$ cat src/rtl/clock_divider_prog.sv
// Runtime-programmable integer clock divider with enable, phase resync and
// divisor reload deferred to period boundaries.
module clock_divider_prog #(
  parameter int unsigned WIDTH       = 16,
  parameter int unsigned DEFAULT_DIV = 4
) (
  input  logic             clk_in,
  input  logic             rst,
  input  logic             en,
  input  logic             sync,
  input  logic [WIDTH-1:0] div_value,
  input  logic             div_load,
  output logic             div_pending,
  output logic [WIDTH-1:0] div_active,
  output logic             div_err,
  output logic             clk_out,
  output logic             clk_out_rising,
  output logic             clk_out_falling,
  output logic [WIDTH-1:0] phase
);

  localparam logic [WIDTH-1:0] MIN_DIV = WIDTH'(2);
  localparam logic [WIDTH-1:0] RST_DIV = WIDTH'(DEFAULT_DIV);

  if ((DEFAULT_DIV < 2) ||
      (longint'(DEFAULT_DIV) > ((longint'(1) << WIDTH) - 1))) begin : g_bad_default
    $error("clock_divider_prog: DEFAULT_DIV out of range 2..2^WIDTH-1");
  end

  logic [WIDTH-1:0] cnt;
  logic [WIDTH-1:0] div_cur;
  logic [WIDTH-1:0] pend_div;
  logic             pend;
  logic             err;

  logic [WIDTH-1:0] last_cnt;
  logic [WIDTH-1:0] half;
  logic             at_end;
  logic             load_ok;
  logic             load_bad;
  logic             apply;

  always_comb begin
    last_cnt = div_cur - WIDTH'(1);
    half     = div_cur >> 1;
    at_end   = (cnt == last_cnt);
    load_ok  = div_load && (div_value >= MIN_DIV);
    load_bad = div_load && (div_value < MIN_DIV);
    // While frozen, a pending divisor does not wait for a period end.
    apply    = pend && (!en || at_end);
  end

  always_ff @(posedge clk_in) begin
    if (rst) begin
      cnt      <= '0;
      div_cur  <= RST_DIV;
      pend_div <= '0;
      pend     <= 1'b0;
      err      <= 1'b0;
    end else begin
      err <= load_bad;
      if (sync) begin
        cnt <= '0;
        if (load_ok) begin
          div_cur <= div_value;
          pend    <= 1'b0;
        end else if (pend) begin
          div_cur <= pend_div;
          pend    <= 1'b0;
        end
      end else begin
        if (apply) begin
          div_cur <= pend_div;
          cnt     <= '0;
          pend    <= 1'b0;
        end else if (en) begin
          cnt <= at_end ? '0 : cnt + WIDTH'(1);
        end
        // A load coinciding with an apply becomes the next pending value.
        if (load_ok) begin
          pend_div <= div_value;
          pend     <= 1'b1;
        end
      end
    end
  end

  always_comb begin
    clk_out         = (cnt >= half);
    clk_out_rising  = en && (cnt == half);
    clk_out_falling = en && at_end;
  end

  assign phase       = cnt;
  assign div_active  = div_cur;
  assign div_pending = pend;
  assign div_err     = err;

endmodule

$ cat config.mk
export PLATFORM = ihp-sg13g2
export DESIGN_NAME = clock_divider_prog
export DESIGN_NICKNAME = d
export VERILOG_FILES = /design/src/rtl/clock_divider_prog.sv
export SDC_FILE = /design/constraint.sdc
export NUM_CORES = 1
export LEC_CHECK = 0
export BUFFER_PORTS_ARGS = -buffer_cell sg13g2_buf_2
export CORE_ASPECT_RATIO = 1.5
export CORE_MARGIN = 20
export CORE_UTILIZATION = 49
export CTS_CLUSTER_DIAMETER = 40
export DETAILED_ROUTE_END_ITERATION = 16
export PLACE_DENSITY_LB_ADDON = 0.08
export SYNTH_ARGS = -nofsm -noshare
export SYNTH_HDL_FRONTEND = slang
export SYNTH_SLANG_ARGS = --single-unit
$ cat constraint.sdc
create_clock -name clk_in -period 3 [get_ports clk_in]
set_clock_uncertainty 0.05 [all_clocks]
set_input_delay 0.15 -clock clk_in [delete_from_list [all_inputs] [get_ports clk_in]]
set_output_delay 0.15 -clock clk_in [all_outputs]
set_load 0.01 [all_outputs]
==> metrics.sh, run 1 <==
FIN_HOLD_VIOLS=0
FANOUT_VIOLATIONS=0
SYNTH_COMB_AREA_LEADER='simple AND/OR/NAND/NOR gates'
CATEGORY_OF_THE_WORST_SETUP_PATH_CAPTURE_POINT='output port'
WORST-PATH-BUF-INV=1
DETAILEDROUTE.FIRSTPASSITERATIONCOUNT=4
POSTSYNTHREGISTERBITS=50
YOSYSUNIQUECELLTYPES=33
ROWS=36
TIMING.HOLD.WORST.CLASS='in -> reg'
DETAIL_ROUTE.WL_PER_CELL_UM=23.55
CRIT_PATH_CELL_TRACE='nor4_2 -> and3_1 -> a221oi_1 -> a22oi_1 -> nand2_1 -> nor3_2 -> buf_2'
SETUP_VIOL_COUNT_FINAL=0
CLOCK-SINKS=50
PWR_DENSITY_nW_PER_UM2=190.5
YOSYS.AREA.TOP_TYPE_SHARE_PCT=37.80
POWER.IR.VDD_WORST_mV=1.353
ANTENNA_VIOLATING_NETS_POST_ROUTE=0
FINAL_AREA_UM2=7330
CTS-HTREE-LEVELS=3
GRT_PASS1_VIAS=3004
GRT_UTIL_OVERALL_PCT=7.136
DRC_ERRORS=0
CORE_AREA_UM2=12740
TIGHTEST_SLEW_PS=380.0
REQUIRED_PS=2800
SYNTH.CELL_AREA_UM2=6479
DIODES=0
CLOCK_TREE_FROM_TRITONCTS='done'
RUN_STATUS='completed'
DRT_ITER0_MARKERS=151
PORT_BUFFERS=57
CELL_FAMILY_WITH_THE_LARGEST_SHARE_OF_CRITICAL_PATH_DELAY='simple AND/OR/NAND/NOR gates'
TOTAL_NUMBER_OF_TAP_CELLS=0
GRT_PASS1_WL_UM=19250
OVERFLOW=0
MAXCLOCKFREQUENCY_MHz=483.2
FLOORPLAN.DIE_AREA_UM2=24210
CTS_RESIZED=0
CRITICAL_PATH.MAX_FANOUT=8
COUNT_OF_FINAL_MAX_SLEW_CHECK_FAILURES=0
CLOCK_TREE.BUFFER_DEPTH=2
CTS-BUFFERS-INSERTED=9
SYNTHESIS.AREA_PER_INSTANCE_UM2=15.80
HPWL_UM=9957
CRITICAL_PATH.MAX_STAGE_DELAY_PS=370
TIMING.SLEW.HEADROOM_PCT=84.84
LAYOUT.CELLS.NON_FILLER=521
GRT_SETUP_UNREPAIRED='no'
HOLD_WS_PS=39.17
FINAL.MIN_CLOCK_PERIOD_PS=2070
POSTLAYOUTSETUPSLACKWORST_PS=930.4
FLOORPLAN.IO_PINS=58
NETLIST_TOP_CELLS_AREA='dfrbpq_1, mux2_1, nor2b_1'
SYNTH_WARNINGS=1
GRT_START_MAX_NET_PINS=9
FINALCOREUTILIZATION_PCT=57.55
CLOCKROOTBUFFER='buf_4'
CRIT_TYPE='reg -> out'
MUXSHAREOFSYNTHAREA_PCT=14.00
CLKSLEWWORSTSETUPHOLDPATHS_PS=50
FINAL_NETS=538
RATIO_OF_CELLS_WITH_DRIVE_ABOVE_1_IN_THE_FINAL_LAYOUT_PCT=13.44
NUMBER_OF_MAX_CAPACITANCE_VIOLATIONS_REPORTED=0
START_KIND='register'
VIAS_PER_CELL=5.599
FIN_SETUP_TNS_PS=0
FINAL_WORST_PATH_PERIOD_SHARE_PCT=68.99
POSTPLACECELLAREA_UM2=7151
SHARE_OF_SYNTHESIZED_CELL_AREA_IN_AND_OR_NAND_AND_NOR_GATES_PCT=28.03
VIA_COUNT=2917
FINALWEIGHTEDCONGESTION=0.4920
SYNTH_COMPOUND_AREA_SHARE_PCT=5.039
TOTALPOWERFINAL_mW=1.397
PRE_CTS_SLACK_PS=1032
CRITPATHARRIVALTIME_PS=1870
DETAIL_ROUTE.WIRELENGTH_UM=12270
START_UTIL_PCT=50.87
ANTENNA_FOUND_INITIAL=0
CPMAXSTAGEDELAYCELL='nor4_2'
SYN_INST=410
DIE_HEIGHT_UM=180.8
FRACTION_OF_SYNTHESIZED_CELL_AREA_IN_XOR_AND_XNOR_CELLS_PCT=7.841
CLK-INSERTION-DELAY-LATE_PS=240
CELLLEAKAGEPOWER_nW=363.1
DIE_X_UM=133.9
SEQ_AREA_FRAC_SYNTH_PCT=37.80
NUMPLACEDINSTANCES=505
SYN_TO_FINAL_GROWTH_PCT=13.13
SYNTH_AREA_LEADER_CELL='dfrbpq_1'
## flip-flops by register name (all words and copies together), names as in the netlist
register,count
div_active,16
div_err,1
div_pending,1
pend_div,16
phase,16
## area by class of cell
cell class | count | area, µm²
fill | 733 | 5407
multi-input combinational | 308 | 3558
timing repair buffer | 83 | 714.9
tie | 50 | 362.9
inverter | 15 | 81.65
clock buffer | 9 | 130.6
sequential | 50 | 2449
clock inverter | 6 | 32.66
## path summary, 6_finish.rpt
check                              startpoint               to  slack [ps]  cells past startpoint
worst min-delay path                 div_load          div_err          40                      3
worst max register to register  div_active[1]   div_active[12]        1010                      8
worst min register to register       phase[8]         phase[8]         310                      2
worst max-delay path            div_active[1]  clk_out_falling         930                      7
## where the power goes
group / internal, mW / switching (mW) / total, mW
clock: 0.117 / 0.152 / 0.269
combinational: 0.0972 / 0.0966 / 0.194
sequential: 0.922 / 0.0119 / 0.934
total: 1.14 / 0.261 / 1.40
## routing by layer
| metal | wire length (µm) | track usage [%] | vias up | share of wire, % |
|---|---|---|---|---|
| Metal5 | 0 | 0 | - | 0 |
| Metal2 | 7114 | 19.69 | 1237 | 58 |
| Metal4 | 488 | 0.4778 | 0 | 4.0 |
| Metal3 | 4669 | 9.603 | 76 | 38 |
| Metal1 | - | - | 1604 | - |
## tightest hold or removal path, cell delays in order
cell and delay [ps]:
buf_2 70, inv_1 30, nor3_1 40
## cells in the final DEF (no fill, tap or decap), types with 10 or more instances in the layout
cell and count:
buf_2 57, nor2b_1 54, mux2_1 50, dfrbpq_1 50, tiehi 50, nor3_1 26, buf_1 25, inv_1 21
nor2_1 20, nand2_1 19, xor2_1 19, xnor2_1 16, nand3_1 15, nand2b_1 13, o21ai_1 11, a21oi_1 10
## synthesized netlist by cell type
master	number
nor3_2	1
xor2_1	19
nor2b_1	54
and2_1	3
nand2b_1	13
buf_16	2
nor3_1	26
nand2_1	19
buf_2	5
inv_1	15
and3_1	3
a221oi_1	7
nor2_1	20
nand4_1	6
a21oi_1	10
buf_4	5
o21ai_1	11
a21o_1	1
nand2_2	1
mux2_1	50
and4_1	9
nand3b_1	5
nor4_1	7
nand3_1	15
dfrbpq_1	50
or2_1	6
a22oi_1	2
or3_1	1
xnor2_1	16
or4_1	1
nor4_2	2
buf_1	24
tiehi	1
## logic make-up after synthesis
family / count (synthesis)
DFF: 50
other: 1
and+or+nand+nor: 192
xor gates and xnor gates: 35
buffers and inverters: 51
AOI/OAI and AO/OA: 31
muxes: 50
## repair_timing
item | 4_1_cts | 5_1_grt
hold buffers | 0 | 1
setup buffers | 0 | 0
endpoints found under the hold margin | 0 | 3
setup endpoints to repair | 0 | 0
Power figures use the tool's default switching activity.
==> run 2: changes to the inputs <==
--- a/config.mk
+++ b/config.mk
@@ -5,6 +5,7 @@
 export SDC_FILE = /design/constraint.sdc
 export NUM_CORES = 1
 export LEC_CHECK = 0
+export ABC_AREA = 1
 export BUFFER_PORTS_ARGS = -buffer_cell sg13g2_buf_2
 export CORE_ASPECT_RATIO = 1.5
 export CORE_MARGIN = 20
==> constraint.sdc (replaced) <==
create_clock -name clk_in -period 1.9 [get_ports clk_in]
set_clock_uncertainty 0.05 [all_clocks]
set_input_delay 0.095 -clock clk_in [delete_from_list [all_inputs] [get_ports clk_in]]
set_output_delay 0.095 -clock clk_in [all_outputs]
set_load 0.01 [all_outputs]
==> run 2 against run 1 <==
Compared with the run above:
- the flow now finishes with violations (negative setup slack)
- critical path type unchanged
- worst hold slack worse by 26 ps
- highest routed layer unchanged
- via count grew 13%
- combinational power rose by 97%
==> metrics.sh, run 2 <==
SYNTH.MOST_COMMON_CELL='nand2_1'
WORSTREG2REGSTART='div_active[0]'
HOLDPATHEND='div_pending'
FINAL_NETS=649  # +21%
SYNTH_AREA_LEADER_CELL='dfrbpq_1'
DOMINANTREGCELLSYNTH='dfrbpq_1'
RUN_STATUS='complete, but fails checks'
DIE_HEIGHT_UM=175.8  # -2.8%
YS_TOP_CELLS_BY_COUNT='nand2_1, inv_1, dfrbpq_1, a21oi_1, nor2_1'
ANTENNA_FOUND_INITIAL=0  # unchanged
FLOORPLAN.IO_PINS=58  # unchanged
HPWL_UM=10070  # +1.1%
FINALWEIGHTEDCONGESTION=0.5142  # +4.5%
FINAL_COMMON_CELL='nand2_1'
DETAILEDROUTE.FIRSTPASSITERATIONCOUNT=4  # unchanged
VIA_COUNT=3284  # +13%
SEQ_AREA_FRAC_SYNTH_PCT=40.64  # +2.8 points
START_UTIL_PCT=50.49  # -0.38 points
CLOCK_TREE.BUFFER_DEPTH=2  # unchanged
GRT_SETUP_UNREPAIRED='yes'
GRT_UTIL_OVERALL_PCT=7.723  # +0.59 points
SYN_TO_FINAL_GROWTH_PCT=28.30
GRT_PASS1_VIAS=3253  # +8.3%
DIODES=0  # unchanged
FIN_HOLD_VIOLS=0  # unchanged
LAYOUT_COMMON_CELLS='nand2_1, buf_2, inv_1'
ANTENNA_VIOLATING_NETS_POST_ROUTE=0  # unchanged
VIOLATED_CHECKS='negative setup slack'
PORT_BUFFERS=57  # unchanged
DETAIL_ROUTE.WL_PER_CELL_UM=19.76  # -16%
POSTLAYOUTSETUPSLACKWORST_PS=-229.7  # -1160 ps
OVERFLOW=0  # unchanged
NUMBER_OF_MAX_CAPACITANCE_VIOLATIONS_REPORTED=0  # unchanged
DETAIL_ROUTE.WIRELENGTH.METAL2_UM=7513  # +5.6%
SYN_INST=462  # +13%
SYNTH_WARNINGS=1  # unchanged
CLK-INSERTION-DELAY-LATE_PS=230  # about the same
TOTALPOWERFINAL_mW=2.320  # +66%
CATEGORY_OF_THE_WORST_SETUP_PATH_CAPTURE_POINT='output port'
TIMING.SLEW.HEADROOM_PCT=86.72  # +1.9 points
TIMING.HOLD.WORST.CLASS='in -> reg'
YOSYS.AREA.TOP_TYPE_SHARE_PCT=40.64  # +2.8 points
DETAIL_ROUTE.WIRELENGTH_UM=12510  # +1.9%
CTS-HTREE-LEVELS=3  # unchanged
CTS-BUFFERS-INSERTED=9  # unchanged
TOTAL_NUMBER_OF_TAP_CELLS=0  # unchanged
POWER.IR.VDD_WORST_mV=3.068  # +130%
HOLD_WS_PS=13.35  # -25.82 ps
RR_ENDPOINT='phase[3]'
CRITPATHARRIVALTIME_PS=1980  # +110 ps
START_KIND='register'
CORE_AREA_UM2=11940  # -6.3%
DIE_X_UM=130.6  # -2.5%
PWR_DENSITY_nW_PER_UM2=300.1  # +57%
RATIO_OF_CELLS_WITH_DRIVE_ABOVE_1_IN_THE_FINAL_LAYOUT_PCT=22.75  # +9.3 points
WL_METAL3_UM=4560  # -2.3%
DRT_ITER0_MARKERS=150  # -0.66%
CLKSLEWWORSTSETUPHOLDPATHS_PS=50  # about the same
FINAL_WORST_PATH_PERIOD_SHARE_PCT=112.1
FINAL.MIN_CLOCK_PERIOD_PS=2130
DRC_ERRORS=0  # unchanged
SYNTHESIS.AREA_PER_INSTANCE_UM2=13.05  # -17%
FANOUT_VIOLATIONS=0  # unchanged
COUNT_OF_FINAL_MAX_SLEW_CHECK_FAILURES=0  # unchanged
GRT_PASS1_WL_UM=20090  # +4.4%
NETLIST_TOP_CELLS_AREA='dfrbpq_1, nand2_1, a21oi_1'
SETUP.REG_TO_REG.WORST_SLACK_PS=-180  # -1190 ps
MAXCLOCKFREQUENCY_MHz=469.5
CELLLEAKAGEPOWER_nW=294.0  # -19%
CLOCKROOTBUFFER='buf_4'
CRIT_TYPE='reg -> out'
CRITICAL_PATH.MAX_FANOUT=3  # -5
GRT_START_MAX_NET_PINS=9  # unchanged
POSTSYNTHREGISTERBITS=50  # unchanged
SYNTH.CELL_AREA_UM2=6027  # -7.0%
WHS_PATH_DEPTH=3  # unchanged
CLOCK_TREE_FROM_TRITONCTS='done'
YOSYSUNIQUECELLTYPES=29  # -12%
TIGHTEST_SLEW_PS=333.1  # -46.95 ps
CLOCK-SINKS=50  # unchanged
TIMING.HOLD.WORST.START='div_load'
ROWS=35  # -2.8%
VIAS_PER_CELL=5.188  # -7.3%
REQUIRED_PS=1750  # -1050 ps
SETUP_VIOL_COUNT_FINAL=34  # +34
RR_WORST_DEPTH=17  # +9
FLOORPLAN.DIE_AREA_UM2=22960  # -5.2%
ROUTED-WL-METAL4_UM=432  # -11%
-- run 2: power by group --
group	switching [mW]	internal [mW]
combinational	0.215	0.167
clock	0.245	0.190
sequential	0.0227	1.48
total	0.482	1.84
-- run 2: how the worst max path moves through the flow --
stage               slack [ps]     startpoint               to
finish                    -230  div_active[0]  clk_out_falling
global route              -440  div_active[0]  clk_out_falling
CTS                       -230  div_active[1]  clk_out_falling
detailed placement        -130  div_active[0]   div_active[14]
global placement           -40  div_active[0]    div_active[1]
floorplan                  -90  div_active[0]   div_active[10]
-- run 2: metrics by stage --
step | setup WS [ps] | cells | utilization (%) | instance area, µm² | setup TNS [ps]
after detailed placement | -133.0 | 600 | 59.91 | 7152 | -3190
after CTS | -229.8 | 631 | 64.03 | 7644 | -4767
after floorplan | -86.81 | 511 | - | 6389 | -1403
after global routing | -437.6 | 633 | 64.77 | 7733 | -11550
after global placement | -36.29 | 600 | 59.91 | 7152 | -329.3
final | -229.7 | 633 | 64.77 | 7733 | -4979
-- run 2: logic make-up (layout without fill, tap and decap cells) --
kind of cell	count (synthesis)	count (layout)	share of synthesized area, %
buffers and inverters	72	194	8.218
AOI/OAI and AO/OA	80	80	12.40
DFF	50	50	40.64
and+or+nand+nor	240	240	34.05
xor gates and xnor gates	19	19	4.576
other	1	50	0.1204
-- run 2: final cells by class --
| class | count | area, µm² |
|---|---|---|
| Fill cell | 688 | 4206 |
| Clock inverter | 6 | 32.66 |
| Tie cell | 50 | 362.9 |
| Inverter | 53 | 292.1 |
| Timing Repair Buffer | 125 | 1241 |
| Clock buffer | 10 | 137.9 |
| Sequential cell | 50 | 2455 |
| Multi-Input combinational cell | 339 | 3211 |
-- run 2: timing repair --
action                                  CTS  global route
hold endpoints to repair                  1             1
cloned                                    0             0
setup buffers                            15             4
hold buffers                              2             1
pin swaps                                 7             6
endpoints found under the setup margin   34            34
resized for setup                        32            12
-- run 2: metal layers --
layer	up-vias	share of wire, %	global-route usage (%)
Metal1	1825	-	-
Metal2	1383	60	22.41
Metal3	76	36	10.12
Metal4	0	3.5	0.1039
Metal5	-	0	0
-- run 2: worst max-delay path, cell delays in order, from the launching register on --
cell and delay (ps):
dfrbpq_2 200, nor2_2 70, nand4_1 170, buf_1 110, buf_1 70, nand2_1 40
nand2_1 60, xnor2_1 100, nor2_1 70, nand2_1 60, nor2_1 70, nand3_1 110
nor2b_1 70, nand3_1 100, nor2b_2 70, nand2_2 70, buf_2 90, nor2_2 70
buf_8 90, buf_8 60
==> run 3: changes to the inputs <==
--- a/config.mk
+++ b/config.mk
@@ -5,7 +5,7 @@
 export SDC_FILE = /design/constraint.sdc
 export NUM_CORES = 1
 export LEC_CHECK = 0
-export ABC_AREA = 1
+export ABC_AREA = 0
 export BUFFER_PORTS_ARGS = -buffer_cell sg13g2_buf_2
 export CORE_ASPECT_RATIO = 1.5
 export CORE_MARGIN = 20
==> run 3 against run 2 <==
Compared with the run above:
- the flow now finishes without violations
- worst hold slack improved by 16 ps
- utilization fell by 5.1 points
- critical path depth fell by 8
- sequential power barely moved
- non-clock buffer count fell by 20
- clock power fell by 2%
- clock-buffer cell count fell by 1
- setup slack improved by 320 ps
- fmax rose by 18%
- critical path type is now reg -> reg
- largest power group unchanged
==> metrics.sh, run 3 (synthesis results as in run 1) <==
RUN_STATUS='completed'
HPWL_UM=9872  # -1.9%
POWER.IR.VDD_WORST_mV=3.566  # +16%
TIGHTEST_SLEW_PS=369.0  # +35.90 ps
RR_ENDPOINT='div_active[5]'
MAXCLOCKFREQUENCY_MHz=553.8  # +18%
WORST-PATH-BUF-INV=4  # -1
GRT_UTIL_OVERALL_PCT=7.061  # -0.66 points
FIN_HOLD_VIOLS=0  # unchanged
CLOCK_TREE_FROM_TRITONCTS='done'
DRC_ERRORS=0  # unchanged
DETAILEDROUTE.FIRSTPASSITERATIONCOUNT=4  # unchanged
CELL_FAMILY_WITH_THE_LARGEST_SHARE_OF_CRITICAL_PATH_DELAY='simple AND/OR/NAND/NOR gates'
POSTLAYOUTSETUPSLACKWORST_PS=94.17  # +323.9 ps
ROUTED-WL-METAL4_UM=430  # -0.46%
ANTENNA_FOUND_INITIAL=0  # unchanged
CATEGORY_OF_THE_WORST_SETUP_PATH_CAPTURE_POINT='register'
NUMBER_OF_MAX_CAPACITANCE_VIOLATIONS_REPORTED=0  # unchanged
LAYOUT_COMMON_CELLS='buf_2, nor2b_1, mux2_1, tiehi, dfrbpq_1'
TIMING.HOLD.WORST.CLASS='in -> reg'
REQUIRED_PS=1970  # +220 ps
RR_WORST_DEPTH=11  # -6
VIA_COUNT=3020  # -8.0%
TIMING.SLEW.HEADROOM_PCT=85.29  # -1.4 points
CLK-INSERTION-DELAY-LATE_PS=240  # about the same
SETUP_VIOL_COUNT_FINAL=0  # -100%
CLOCK-SINKS=50  # unchanged
DIODES=0  # unchanged
FLOORPLAN.IO_PINS=58  # unchanged
TOTAL_NUMBER_OF_TAP_CELLS=0  # unchanged
FINAL.MIN_CLOCK_PERIOD_PS=1806  # -323.9 ps
WORSTREG2REGSTART='div_active[2]'
WL_METAL3_UM=4657  # +2.1%
CPMAXSTAGEDELAYCELL='and4_1'
SYN_TO_FINAL_GROWTH_PCT=17.25
CTS-HTREE-LEVELS=3  # unchanged
FLOORPLAN.DIE_AREA_UM2=24210  # +5.5%
VIAS_PER_CELL=5.562  # +7.2%
SETUP.REG_TO_REG.WORST_SLACK_PS=90  # +270 ps
CRIT_PATH_CELL_TRACE='nor4_2 -> buf_2 -> nand3_1 -> xnor2_1 -> buf_2 -> nor4_2 -> and4_1 -> a22oi_1 -> buf_8 -> buf_1 -> mux2_1'
DIE_X_UM=133.9  # +2.6%
CRITPATHARRIVALTIME_PS=1880  # -100 ps
CELLLEAKAGEPOWER_nW=349.5  # +19%
ANTENNA_VIOLATING_NETS_POST_ROUTE=0  # unchanged
DETAIL_ROUTE.WIRELENGTH.METAL2_UM=7199  # -4.2%
CRIT_TYPE='reg -> reg'
DIE_HEIGHT_UM=180.8  # +2.8%
CTS-BUFFERS-INSERTED=9  # unchanged
PWR_DENSITY_nW_PER_UM2=294.6  # -1.8%
TOTALPOWERFINAL_mW=2.238  # -3.6%
PRE_CTS_SLACK_PS=47.49  # +180.5 ps
START_KIND='register'
CORE_AREA_UM2=12740  # +6.7%
CRITICAL_PATH.MAX_FANOUT=5  # +2
GRT_START_MAX_NET_PINS=9  # unchanged
FINAL_WORST_PATH_PERIOD_SHARE_PCT=95.04  # -17 points
CRITICAL_PATH.MAX_STAGE_DELAY_PS=200  # about the same
FINALWEIGHTEDCONGESTION=0.4958  # -3.6%
CLOCK_TREE.BUFFER_DEPTH=2  # unchanged
FANOUT_VIOLATIONS=0  # unchanged
ROWS=36  # +2.9%
FINAL_NETS=560  # -14%
CLKSLEWWORSTSETUPHOLDPATHS_PS=50  # about the same
COUNT_OF_FINAL_MAX_SLEW_CHECK_FAILURES=0  # unchanged
PORT_BUFFERS=57  # unchanged
FINAL_COMMON_CELL='buf_2'
TIMING.HOLD.WORST.START='rst'
CLOCKROOTBUFFER='buf_4'
GRT_PASS1_VIAS=2982  # -8.3%
OVERFLOW=0  # unchanged
HOLDPATHEND='div_pending'
DRT_ITER0_MARKERS=156  # +4.0%
DETAIL_ROUTE.WIRELENGTH_UM=12290  # -1.8%
RATIO_OF_CELLS_WITH_DRIVE_ABOVE_1_IN_THE_FINAL_LAYOUT_PCT=15.65  # -7.1 points
START_UTIL_PCT=50.87  # +0.38 points
GRT_PASS1_WL_UM=19060  # -5.1%
DETAIL_ROUTE.WL_PER_CELL_UM=22.63  # +15%
WHS_PATH_DEPTH=3  # unchanged
## run 3: changes by cell type in the layout (fill, tap and decap cells not counted), sizes merged, moves of 19 or more
cell	delta
a21oi	-32
inv	-38
nor2	-24
buf	-19
nor2b	+35
nand2	-82
mux2	+50
o21ai	-19
## run 3: layout make-up
type,count,area (µm²)
timing repair buffer,105,958.0
inverter,15,81.65
fill,731,5140
multi-input combinational,308,3576
sequential,50,2455
tie,50,362.9
clock buffer,9,130.6
clock inverter,6,32.66
## run 3: what timing repair did
item / 4_1_cts / 5_1_grt
setup endpoints to repair: 1 / 7
pin swaps: 1 / 8
hold buffers: 1 / 0
resized for setup: 1 / 13
hold endpoints to repair: 1 / 0
setup buffers: 1 / 9
## run 3: power breakdown
group | internal [mW] | switching, mW | total, mW
registers | 1.46 | 0.0146 | 1.47
logic | 0.177 | 0.163 | 0.341
clock network | 0.184 | 0.241 | 0.426
## run 3: worst max-delay path by stage
| stage | from | cells past startpoint | to | slack, ps |
|---|---|---|---|---|
| CTS | div_active[7] | 9 | clk_out_falling | 20 |
| finish | div_active[2] | 11 | div_active[5] | 90 |
| detailed placement | div_value[11] | 10 | div_active[2] | 50 |
| global placement | div_value[11] | 10 | div_active[0] | 40 |
| floorplan | div_active[1] | 10 | div_active[10] | 170 |
| global route | div_active[2] | 11 | div_active[10] | -1 |
## run 3: stage by stage
stage / setup TNS (ps) / cells / utilization, % / cell area, µm² / hold WS, ps
after global routing: -0.9650 / 543 / 59.64 / 7597 / 16.84
after global placement: 0 / 517 / 57.02 / 7263 / 225.8
final: 0 / 543 / 59.64 / 7597 / 29.41
after detailed placement: 0 / 517 / 57.02 / 7263 / 230.9
after CTS: 0 / 534 / 58.59 / 7463 / 18.81
after floorplan: 0 / 459 / - / 6835 / 132.6
## run 3: routing by layer
metal   share of wire (%)  vias up  GRT usage, %
Metal5                  0        -             0
Metal3                 38       68         9.425
Metal4                3.5        0        0.1911
Metal1                  -     1650             -
Metal2                 59     1302         19.86
## run 3: worst register-to-register path: cells and delay by family, from the launching register on
family          cells  stage delay [ps]
simple gates        4              660
buf+inv             4              440
flops               1              190
xor+xnor            1              140
mux                 1              130
compound gates      1               90
